### config.mk
export PLATFORM = asap7
export DESIGN_NAME = keyboard_action_decoder_flat
export DESIGN_NICKNAME = d
export VERILOG_FILES = /design/src/rtl/keyboard_action_decoder_pkg.sv /design/src/rtl/keyboard_action_decoder_if.sv /design/src/rtl/keyboard_action_decoder_keymap.sv /design/src/rtl/keyboard_action_decoder.sv /design/src/flat_wrapper.sv
export SDC_FILE = /design/constraint.sdc
export NUM_CORES = 1
export LEC_CHECK = 0
export BUFFER_PORTS_ARGS = -buffer_cell BUFx2_ASAP7_75t_R
export CORE_ASPECT_RATIO = 1.4
export CORE_MARGIN = 1
export CORE_UTILIZATION = 23
export CORNER = BC
export CTS_CLUSTER_DIAMETER = 5
export DETAILED_ROUTE_END_ITERATION = 8
export GPL_ROUTABILITY_DRIVEN = 1
export PLACE_DENSITY_LB_ADDON = 0.3
export SYNTH_ARGS = -nofsm -noshare
export SYNTH_HDL_FRONTEND = slang
export SYNTH_HIERARCHICAL = 1
export SYNTH_MINIMUM_KEEP_SIZE = 0
export SYNTH_SLANG_ARGS = --single-unit
### constraint.sdc
# times in ps, capacitances in fF
create_clock -name clk -period 520 [get_ports clk]
set_clock_uncertainty 20 [all_clocks]
set_input_delay 78 -clock clk [delete_from_list [all_inputs] [get_ports clk]]
set_output_delay 78 -clock clk [all_outputs]
set_load 2 [all_outputs]
### src/rtl/keyboard_action_decoder_pkg.sv
// Shared constants and types for the PS/2 Set-2 keyboard action decoder.
package keyboard_pkg;

  localparam logic [7:0] SC_EXT   = 8'hE0;
  localparam logic [7:0] SC_BRK   = 8'hF0;
  localparam logic [7:0] SC_PAUSE = 8'hE1;
  localparam logic [7:0] SC_ESC   = 8'h76;
  localparam logic [7:0] SC_NUL   = 8'h00;
  localparam logic [7:0] SC_OVR   = 8'hFF;
  localparam logic [7:0] SC_BAT   = 8'hAA;
  localparam logic [7:0] SC_ACK   = 8'hFA;
  localparam logic [7:0] SC_RSND  = 8'hFE;
  localparam logic [7:0] SC_ECHO  = 8'hEE;

  // Player 1: plain codes
  localparam logic [7:0] SC_W     = 8'h1D;
  localparam logic [7:0] SC_S     = 8'h1B;
  localparam logic [7:0] SC_A     = 8'h1C;
  localparam logic [7:0] SC_D     = 8'h23;
  localparam logic [7:0] SC_SPACE = 8'h29;
  // Player 2: E0-prefixed arrows, plain Enter
  localparam logic [7:0] SC_UP    = 8'h75;
  localparam logic [7:0] SC_DOWN  = 8'h72;
  localparam logic [7:0] SC_LEFT  = 8'h6B;
  localparam logic [7:0] SC_RIGHT = 8'h74;
  localparam logic [7:0] SC_ENTER = 8'h5A;

  localparam int NUM_ACT = 5;
  localparam logic [2:0] ACT_UP    = 3'd0;
  localparam logic [2:0] ACT_DOWN  = 3'd1;
  localparam logic [2:0] ACT_LEFT  = 3'd2;
  localparam logic [2:0] ACT_RIGHT = 3'd3;
  localparam logic [2:0] ACT_BOMB  = 3'd4;

  typedef enum logic [2:0] {IDLE, EXT, BRK, EXT_BRK, SKIP} kbd_state_e;

endpackage

### src/rtl/keyboard_action_decoder_if.sv
// Scan-byte input and action outputs of the keyboard decoder.
interface keyboard_action_decoder_if;
    logic [7:0] scan_code;
    logic       scan_valid;
    logic [4:0] p1_actions;
    logic [4:0] p2_actions;
    logic [9:0] press_evt;
    logic       pause;
    logic       parse_err;

    modport master (output scan_code, scan_valid,
                    input  p1_actions, p2_actions, press_evt, pause, parse_err);
    modport slave  (input  scan_code, scan_valid,
                    output p1_actions, p2_actions, press_evt, pause, parse_err);
endinterface

### src/rtl/keyboard_action_decoder_keymap.sv
// Combinational lookup of {ext, code} to a game key slot or the Esc key.
module kbd_keymap
    import keyboard_pkg::*;
(
    input  logic       ext_i,
    input  logic [7:0] code_i,
    output logic       hit_o,
    output logic       player_o,
    output logic [2:0] act_o,
    output logic       esc_o
);
    always_comb begin
        hit_o    = 1'b1;
        player_o = 1'b0;
        act_o    = ACT_UP;
        esc_o    = 1'b0;
        // The ext flag is part of the match: plain 75 and E0 5A fall through.
        case ({ext_i, code_i})
            {1'b0, SC_W}:     act_o = ACT_UP;
            {1'b0, SC_S}:     act_o = ACT_DOWN;
            {1'b0, SC_A}:     act_o = ACT_LEFT;
            {1'b0, SC_D}:     act_o = ACT_RIGHT;
            {1'b0, SC_SPACE}: act_o = ACT_BOMB;
            {1'b1, SC_UP}:    begin player_o = 1'b1; act_o = ACT_UP;    end
            {1'b1, SC_DOWN}:  begin player_o = 1'b1; act_o = ACT_DOWN;  end
            {1'b1, SC_LEFT}:  begin player_o = 1'b1; act_o = ACT_LEFT;  end
            {1'b1, SC_RIGHT}: begin player_o = 1'b1; act_o = ACT_RIGHT; end
            {1'b0, SC_ENTER}: begin player_o = 1'b1; act_o = ACT_BOMB;  end
            {1'b0, SC_ESC}:   begin hit_o = 1'b0; esc_o = 1'b1; end
            default:          hit_o = 1'b0;
        endcase
    end
endmodule

### src/rtl/keyboard_action_decoder.sv
// PS/2 Set-2 scan byte parser holding two players' game keys and a pause toggle.
// Optional prefix timeout enabled by defining KBD_TIMEOUT_EN.
module keyboard_action_decoder
    import keyboard_pkg::*;
#(
    parameter int TIMEOUT_CYCLES = 2_500_000,
    parameter int SKIP_BYTES     = 7
) (
    input  logic                        clk,
    input  logic                        reset_n,
    keyboard_action_decoder_if.slave    bus
);
    localparam int SKW = $clog2(SKIP_BYTES + 1);

    kbd_state_e     state_q, state_d;
    logic [SKW-1:0] skip_q, skip_d;
    logic [9:0]     keys_q, keys_d, evt_q, evt_d;
    logic           pause_q, pause_d, esc_q, esc_d, err_q, err_d;

    logic       ext, hit, player, is_esc, do_make, do_brk, overrun, ignored;
    logic [2:0] act;
    logic [3:0] key_idx;

    assign ext     = (state_q == EXT) || (state_q == EXT_BRK);
    assign overrun = (bus.scan_code == SC_NUL) || (bus.scan_code == SC_OVR);
    assign ignored = (bus.scan_code == SC_BAT) || (bus.scan_code == SC_ACK) ||
                     (bus.scan_code == SC_RSND) || (bus.scan_code == SC_ECHO);
    assign key_idx = (player ? 4'(NUM_ACT) : 4'd0) + 4'(act);

    kbd_keymap u_keymap (
        .ext_i    (ext),
        .code_i   (bus.scan_code),
        .hit_o    (hit),
        .player_o (player),
        .act_o    (act),
        .esc_o    (is_esc)
    );

`ifdef KBD_TIMEOUT_EN
    localparam int TW = (TIMEOUT_CYCLES > 1) ? $clog2(TIMEOUT_CYCLES) : 1;
    logic [TW-1:0] tmo_q;
    logic          tmo_hit;

    // Reloads on every byte; only counts while a multi-byte sequence is open.
    always_ff @(posedge clk or negedge reset_n) begin
        if (!reset_n)                                tmo_q <= '0;
        else if (bus.scan_valid || state_q == IDLE)  tmo_q <= '0;
        else                                         tmo_q <= tmo_q + TW'(1);
    end
    assign tmo_hit = !bus.scan_valid && (state_q != IDLE) &&
                     (tmo_q == TW'(TIMEOUT_CYCLES - 1));
`endif

    always_comb begin
        state_d = state_q;
        skip_d  = skip_q;
        keys_d  = keys_q;
        evt_d   = '0;
        err_d   = 1'b0;
        pause_d = pause_q;
        esc_d   = esc_q;
        do_make = 1'b0;
        do_brk  = 1'b0;
        if (bus.scan_valid) begin
            if (overrun && state_q != SKIP) begin
                state_d = IDLE;
                keys_d  = '0;
                esc_d   = 1'b0;
                err_d   = 1'b1;
            end else begin
                case (state_q)
                    IDLE: begin
                        if (bus.scan_code == SC_EXT)        state_d = EXT;
                        else if (bus.scan_code == SC_BRK)   state_d = BRK;
                        else if (bus.scan_code == SC_PAUSE) begin
                            state_d = SKIP;
                            skip_d  = SKW'(SKIP_BYTES);
                        end else if (!ignored)              do_make = 1'b1;
                    end
                    EXT: begin
                        if (bus.scan_code == SC_BRK)        state_d = EXT_BRK;
                        else if (bus.scan_code != SC_EXT) begin
                            do_make = 1'b1;
                            state_d = IDLE;
                        end
                    end
                    BRK, EXT_BRK: begin
                        do_brk  = 1'b1;
                        state_d = IDLE;
                    end
                    SKIP: begin
                        skip_d = skip_q - SKW'(1);
                        if (skip_q <= SKW'(1)) state_d = IDLE;
                    end
                    default: state_d = IDLE;
                endcase
            end
        end
`ifdef KBD_TIMEOUT_EN
        if (tmo_hit) begin
            state_d = IDLE;
            skip_d  = '0;
            err_d   = 1'b1;
        end
`endif
        // Press event only on a 0->1 edge so typematic repeats stay silent.
        if (do_make && hit) begin
            keys_d[key_idx] = 1'b1;
            evt_d[key_idx]  = ~keys_q[key_idx];
        end
        if (do_make && is_esc) begin
            if (!esc_q) pause_d = ~pause_q;
            esc_d = 1'b1;
        end
        if (do_brk && hit)    keys_d[key_idx] = 1'b0;
        if (do_brk && is_esc) esc_d = 1'b0;
    end

    always_ff @(posedge clk or negedge reset_n) begin
        if (!reset_n) begin
            state_q <= IDLE;
            skip_q  <= '0;
            keys_q  <= '0;
            evt_q   <= '0;
            pause_q <= 1'b0;
            esc_q   <= 1'b0;
            err_q   <= 1'b0;
        end else begin
            state_q <= state_d;
            skip_q  <= skip_d;
            keys_q  <= keys_d;
            evt_q   <= evt_d;
            pause_q <= pause_d;
            esc_q   <= esc_d;
            err_q   <= err_d;
        end
    end

    assign bus.p1_actions = keys_q[4:0];
    assign bus.p2_actions = keys_q[9:5];
    assign bus.press_evt  = evt_q;
    assign bus.pause      = pause_q;
    assign bus.parse_err  = err_q;
endmodule

### src/flat_wrapper.sv
// flat-port wrapper written by rule: the top's interface ports become plain ports
module keyboard_action_decoder_flat import keyboard_pkg::*;
#(
    parameter int TIMEOUT_CYCLES = 2_500_000,
    parameter int SKIP_BYTES     = 7
)
  (clk, reset_n, bus_scan_code, bus_scan_valid, bus_p1_actions, bus_p2_actions, bus_press_evt, bus_pause, bus_parse_err);
  keyboard_action_decoder_if bus_i ();
  input  logic clk;
  input  logic reset_n;
  input wire logic [$bits(bus_i.scan_code)-1:0] bus_scan_code;
  input wire logic [$bits(bus_i.scan_valid)-1:0] bus_scan_valid;
  output wire logic [$bits(bus_i.p1_actions)-1:0] bus_p1_actions;
  output wire logic [$bits(bus_i.p2_actions)-1:0] bus_p2_actions;
  output wire logic [$bits(bus_i.press_evt)-1:0] bus_press_evt;
  output wire logic [$bits(bus_i.pause)-1:0] bus_pause;
  output wire logic [$bits(bus_i.parse_err)-1:0] bus_parse_err;
  assign bus_i.scan_code = bus_scan_code;
  assign bus_i.scan_valid = bus_scan_valid;
  assign bus_p1_actions = bus_i.p1_actions;
  assign bus_p2_actions = bus_i.p2_actions;
  assign bus_press_evt = bus_i.press_evt;
  assign bus_pause = bus_i.pause;
  assign bus_parse_err = bus_i.parse_err;
  keyboard_action_decoder #(.TIMEOUT_CYCLES(TIMEOUT_CYCLES), .SKIP_BYTES(SKIP_BYTES)) u_core (.clk(clk), .reset_n(reset_n), .bus(bus_i));
endmodule
### Yosys cells after proc, flatten, opt, wreduce, memory -nomap -nowiden

Cells that the tools add are included.

| storage, ports and cells | value |
|---|---|
| flip-flop bits (word level) | 29 |
| bits in latches | 0 |
| bits in writable memories | 0 |
| ROM bits | 0 |
| input bits | 11 |
| output and inout bits | 22 |
| word-level logic and storage cells | 122 |
| memories kept | 0 |

| operators by class | value |
|---|---|
| add/sub/neg operators | 2 |
| multiply operators | 0 |
| div/mod/pow operators | 0 |
| order comparisons | 3 |
| equal/unequal tests | 31 |
| shifts and indexed selects | 0 |
| muxes and demuxes | 44 |
| bitwise operators | 8 |
| reductions and logical operators | 27 |

Operator list:

| kind | count |
|---|---|
| equality test 8 bit (second input constant) | 8 |
| 2-to-1 mux 10 bit | 5 |
| equality test 9 bit (second input constant) | 4 |
| 2-to-1 mux 3 bit | 11 |
| equality test 9 x 5 -> 1 bit (second input constant) | 3 |
| 2-to-1 mux 1 bit | 22 |
| AND 10 bit | 2 |
| equality test 9 x 6 -> 1 bit (second input constant) | 2 |
| equality test 9 x 7 -> 1 bit (second input constant) | 2 |
| case mux 3 bit (4 select lines) | 1 |
| NOT 10 bit | 1 |
| bitwise OR 10 bit | 1 |
| OR reduction 10 bit | 1 |
| OR reduction 2 bit | 5 |
| case mux 3 bit (3 select lines) | 1 |
| zero test 8 bit | 1 |
| != test 8 bit (second input constant) | 1 |
| equality test 3 x 2 -> 1 bit (second input constant) | 2 |
| logical AND 1 bit | 6 |
| case mux 3 bit (2 select lines) | 1 |
| AND reduction 6 bit | 1 |
| nonzero test 3 bit | 2 |
| logical OR 1 bit | 5 |
| < comparator 4 x 5 -> 1 bit (second input constant) | 1 |
| 21 further kinds | 26 |

### Logic depth before layout (Yosys ltp)

| depth | value |
|---|---|
| word-level depth | 15 |
| gate-level depth with buffers | 16 |
| depth with buffers taken out | 13 |

### Hierarchy

Netlist, hierarchy kept.

Modules (own cells, without submodules):

| module | times used | cells an instance | area each (µm²) | seq. area each (µm²) |
|---|---|---|---|---|
| keyboard_action_decoder | 1 | 216 | 27.862 | 10.993 |
| kbd_keymap | 1 | 35 | 3.178 | 0.000 |

### Worst setup path after synthesis

OpenSTA, ideal clock, no wires.

| path | value |
|---|---|
| path kind | reg2reg |
| start point | register u_core.state_q[2] |
| end point | register u_core.evt_q[3] (netlist: u_core/bus.press_evt[3]) |
| library setup time | 15.0 ps |
| arrival time | 342.9 ps |
| data required time | 485.0 ps |
| slack | 142.2 ps |
| stages on the path, launching flop included | 16 |
| path buffers | 3 |
| period minus slack after synthesis | 377.8 ps |
| path through | DFFASRHQNx1 > BUFx2 > AND2x2 > INVx1 > AND3x1 > AND5x1 > AO21x1 > AO221x2 > BUFx2 > NOR2x1 > AND3x1 > AND2x2 > OAI21x1 > AND3x1 > BUFx3 > AND4x1 |

| on the way | value |
|---|---|
| elaborated cells on any way between the ends | 41 |
| those cells by class | add/sub (1); order compare (2); eq/ne (13); mux (12); bitwise (2); reduce/logical (11) |

RTL lines:

| what | line | text |
|---|---|---|
| start: declaration | keyboard_action_decoder.sv:15 | `kbd_state_e state_q, state_d;` |
| start signal: assignment | keyboard_action_decoder.sv:129 | `state_q <= state_d;` |
| equality test 3 x 1 -> 1 bit or equality test 3 x 2 -> 1 bit (tied branches) | keyboard_action_decoder.sv:24 | `assign ext = (state_q == EXT) \|\| (state_q == EXT_BRK);` |
| logical OR 1 bit (*) | keyboard_action_decoder.sv:24 |  |
| net u_core.ext | keyboard_action_decoder.sv:20 | `logic ext, hit, player, is_esc, do_make, do_brk, overrun, ignored;` |
| equality test 9 bit (tied with other cells) | keyboard_action_decoder_keymap.sv:18 | `case ({ext_i, code_i})` |
| OR reduction 2 bit (no source line) | - |  |
| case mux 3 bit (4 select lines) (*) | keyboard_action_decoder_keymap.sv:18 |  |
| net u_core.act[1] | keyboard_action_decoder.sv:21 | `logic [2:0] act;` |
| adder 4 x 3 -> 4 bit (*) | keyboard_action_decoder.sv:28 | `assign key_idx = (player ? 4'(NUM_ACT) : 4'd0) + 4'(act);` |
| < comparator 4 x 5 -> 1 bit (not written as such) or >= comparator 4 x 1 -> 1 bit (tied branches) | keyboard_action_decoder.sv:109 | `evt_d[key_idx] = ~keys_q[key_idx];` |
| logical AND 1 bit (not written as such) | keyboard_action_decoder.sv:109 |  |
| 2-to-1 mux 1 bit (not written as such) | keyboard_action_decoder.sv:109 |  |
| demux 1 bit (select 4 bit) | keyboard_action_decoder.sv:109 |  |
| AND 10 bit (no source line) (*) | - |  |
| 2-to-1 mux 10 bit (*) | keyboard_action_decoder.sv:107 | `if (do_make && hit) begin` |
| net u_core.evt_d[3] | keyboard_action_decoder.sv:17 | `logic [9:0] keys_q, keys_d, evt_q, evt_d;` |
| end signal: assignment | keyboard_action_decoder.sv:132 | `evt_q <= evt_d;` |
| end: declaration | keyboard_action_decoder.sv:17 |  |

Mark *: on every way through the listed nets, which the timed path passes. The rest lies on a longest branch. The select of a mux whose other input is x is not followed.
A chain may end at the register's enable or synchronous reset.

### Final worst setup path

Same ends and word-level chain as after synthesis.

==> results.yml <==
cts:
  cts_tree: "done"
  cts_buffer_depth: 2
  cts.sinks: 29
  cts_setup_buffers: 0
  numCtsBuffers: 5
  path_clk_slew_ps: 15
  hold_buffers: 0
  cts_resized: 0
  insertion_delay_ps: 41
  cts_max_level: 2
  cts-root-buf: "BUFx4"
sta:
  hold_viol_final: 0
  min_period_ps: 419
  tightest_slew_ps: 105
  fin_crit_sh_pct: 80.6
  fin_setup_tns_ps: 0
  maxSlewViolCount: 0
  whs_ps: 28.4
  max-slew-margin-rel_pct: 67.2
  rsz0062_at_grt: "false"
  clock.fmax_mhz: 2390
  setup_viol: 0
logic_synthesis:
  syn_inst: 251
  synth.cell_area_um2: 31.0
  synth-seq-area-share_pct: 35.4
  synth_top_area_cell: "DFFASRHQNx1"
  synthDistinctLibCells: 38
  ys_ff_latch: 29
  yosys-top-cells-area: "DFFASRHQNx1, INVx1, AND2x2, AND3x1, OR3x1"
  synth_top_area_share_pct: 35.4
  avgSynthCellArea_um2: 0.124
  yosys_warnings: 34
finish:
  drive_gt1_share_pct: 30.1
  nNetsFinal: 319
  area_growth_pct: 20.9
  nFillCells: 643
  diodes: 0
power_and_ir_drop:
  ir_drop_uv: 1560
  leakage_nw: 20.2
  finalPower_mw: 0.223
  p_per_area_mw_per_mm2: 5950
critical_path:
  end_kind: "flop"
  cp_max_fo: 16
  criticalPathCategory: "reg -> reg"
  crit_chain: "AND2x2, INVx1, AND3x1, AND5x1, AO21x1, AO221x2, NOR2x1, AND3x1, AND2x2, OAI21x1, AND3x1, AND4x1"
  critPathLaunchType: "flop"
  worst_ep_arrival_time_ps: 426
  r2r_slack_ps: 101
  path_delay_family: "simple AND/OR/NAND/NOR gates"
  worst_ep_required_time_ps: 527
  crit_slowest_cell: "DFFASRHQNx1"
  path_common_cell: "AND3x1"
  crit_buf_inv: 1
  max_stage_delay_ps: 72
floorplanning:
  fp.dieH_um: 15.7
  die_w_um: 11.8
  dieArea_um2: 186
  initial_core_util_pct: 23.5
  coreArea_um2: 132
  ios: 33
  row_count: 50
placed_design:
  dp_hpwl_um: 508
  portBuffers: 32
  gp_congestion: 0.518
route:
  finalWirelength_um: 664
  vias: 2430
  drt_iter0_drc: 56
  first_pass_iters: 4
  routedWlPerCell_um: 1.62
  drc_errors: 0
  viasPerCell: 5.94
  drtAntennaViolNets: 0
global_route:
  grt_max_degree: 30
  grt_pass1_wl_um: 1070
  overflow: 0
  globalRouteTotalUtil_pct: 4.48
  grt_pass1_vias: 2265
job:
  drv_cap: 0
worst_hold_path:
  hold_class: "in -> async"
status:
  status: "finished, final reports clean"
-- logic make-up (layout without fill, tap and decap cells) --
| group | after synthesis | after routing | synth area share, % |
|---|---|---|---|
| and+or+nand+nor | 109 | 109 | 33.7 |
| buffers and inverters | 57 | 87 | 9.68 |
| AOI/OAI and AO/OA | 52 | 52 | 19.5 |
| DFF | 29 | 29 | 35.4 |
| xor gates and xnor gates | 3 | 3 | 1.55 |
| other | 1 | 29 | 0.141 |
-- layout by cell type (no fill, tap or decap), types with 4 or more instances in the layout --
| cell type | netlist | layout |
|---|---|---|
| AO21x1 | 11 | 11 |
| TIEHIx1 | 1 | 29 |
| AND5x1 | 5 | 5 |
| AO32x1 | 4 | 4 |
| INVx1 | 43 | 43 |
| BUFx2 | 5 | 32 |
| NOR2x1 | 9 | 9 |
| AOI21x1 | 6 | 6 |
| OAI21x1 | 4 | 4 |
| AOI22x1 | 6 | 6 |
| BUFx4 | 0 | 5 |
| AND4x1 | 11 | 11 |
| OR4x1 | 8 | 8 |
| AND2x2 | 21 | 21 |
| NAND2x1 | 11 | 11 |
| OR3x1 | 13 | 13 |
| OA21x2 | 10 | 10 |
| AND3x1 | 19 | 19 |
| DFFASRHQNx1 | 29 | 29 |
| INVx2 | 4 | 4 |
-- synth_stat cells, drive strengths merged --
cell type and count:
INV 47, DFFASRHQN 29, AND2 22, AND3 21, AO21 13, OR3 13, AND4 11, NAND2 11
BUF 10, OA21 10, NOR2 9, OR4 8, AND5 6, AOI21 6, AOI22 6, AO32 4
OAI21 4, OR5 4, OA211 3, OR2 3, AOI211 2, XOR2 2, AO221 1, AO22 1
AO31 1, NAND3 1, OAI22 1, TIEHI 1, XNOR2 1
-- registers in the layout, summed over array words and instances (netlist names) --
signal	flops
u_core/state_q	3
u_core/bus.press_evt	10
u_core/bus.pause	1
u_core/skip_q	3
u_core/bus.parse_err	1
u_core/esc_q	1
u_core/keys_q	10
-- through the flow --
stage               instances  instance area [µm²]  utilization, %  setup slack [ps]
finish                    409                 37.5            28.4               101
global route              409                 37.5            28.4              89.7
CTS                       409                 37.5            28.4               105
detailed placement        401                 36.6            27.8              94.3
global placement          401                 36.6            27.8              99.6
floorplan                 279                 32.3               -               142
-- metal layers --
metal / GRT usage, % / wire (µm) / vias up
M4: 1.07 / 42 / 19
M7: 0 / 0 / -
M1: - / - / 958
M2: 9.42 / 251 / 1336
M5: 1.92 / 22 / 0
M3: 9.34 / 346 / 117
M6: 0 / 0 / 0
-- layout make-up --
cell class	count	area [µm²]	area share, %
Multi-Input combinational cell	164	17.0	45.3
Sequential cell	29	11.0	29.3
Tap cell	100	2.92	7.77
Timing Repair Buffer	32	2.33	6.22
Inverter	47	2.11	5.64
Tie cell	29	1.27	3.38
Clock buffer	6	0.744	1.98
Clock inverter	2	0.146	0.389
-- path summary, 6_finish.rpt --
check	from	cells after the start	to
worst min-delay path	reset_n	1	u_core/bus.parse_err
max in group asynchronous	reset_n	1	u_core/bus.press_evt[6]
worst min register to register	u_core/keys_q[9]	3	u_core/keys_q[9]
worst max-delay path	u_core/state_q[2]	12	u_core/bus.press_evt[3]
worst max register to register	u_core/state_q[2]	12	u_core/bus.press_evt[3]
min in group clk	u_core/keys_q[9]	3	u_core/keys_q[9]
-- where the power goes --
part | switching (mW) | leakage, nW | internal (mW)
registers | 0.0128 | 3.08 | 0.0679
logic | 0.0366 | 16.4 | 0.0365
clock network | 0.0316 | 0.707 | 0.0378
total | 0.0809 | 20.2 | 0.142
(Power assumes the default switching activity.)
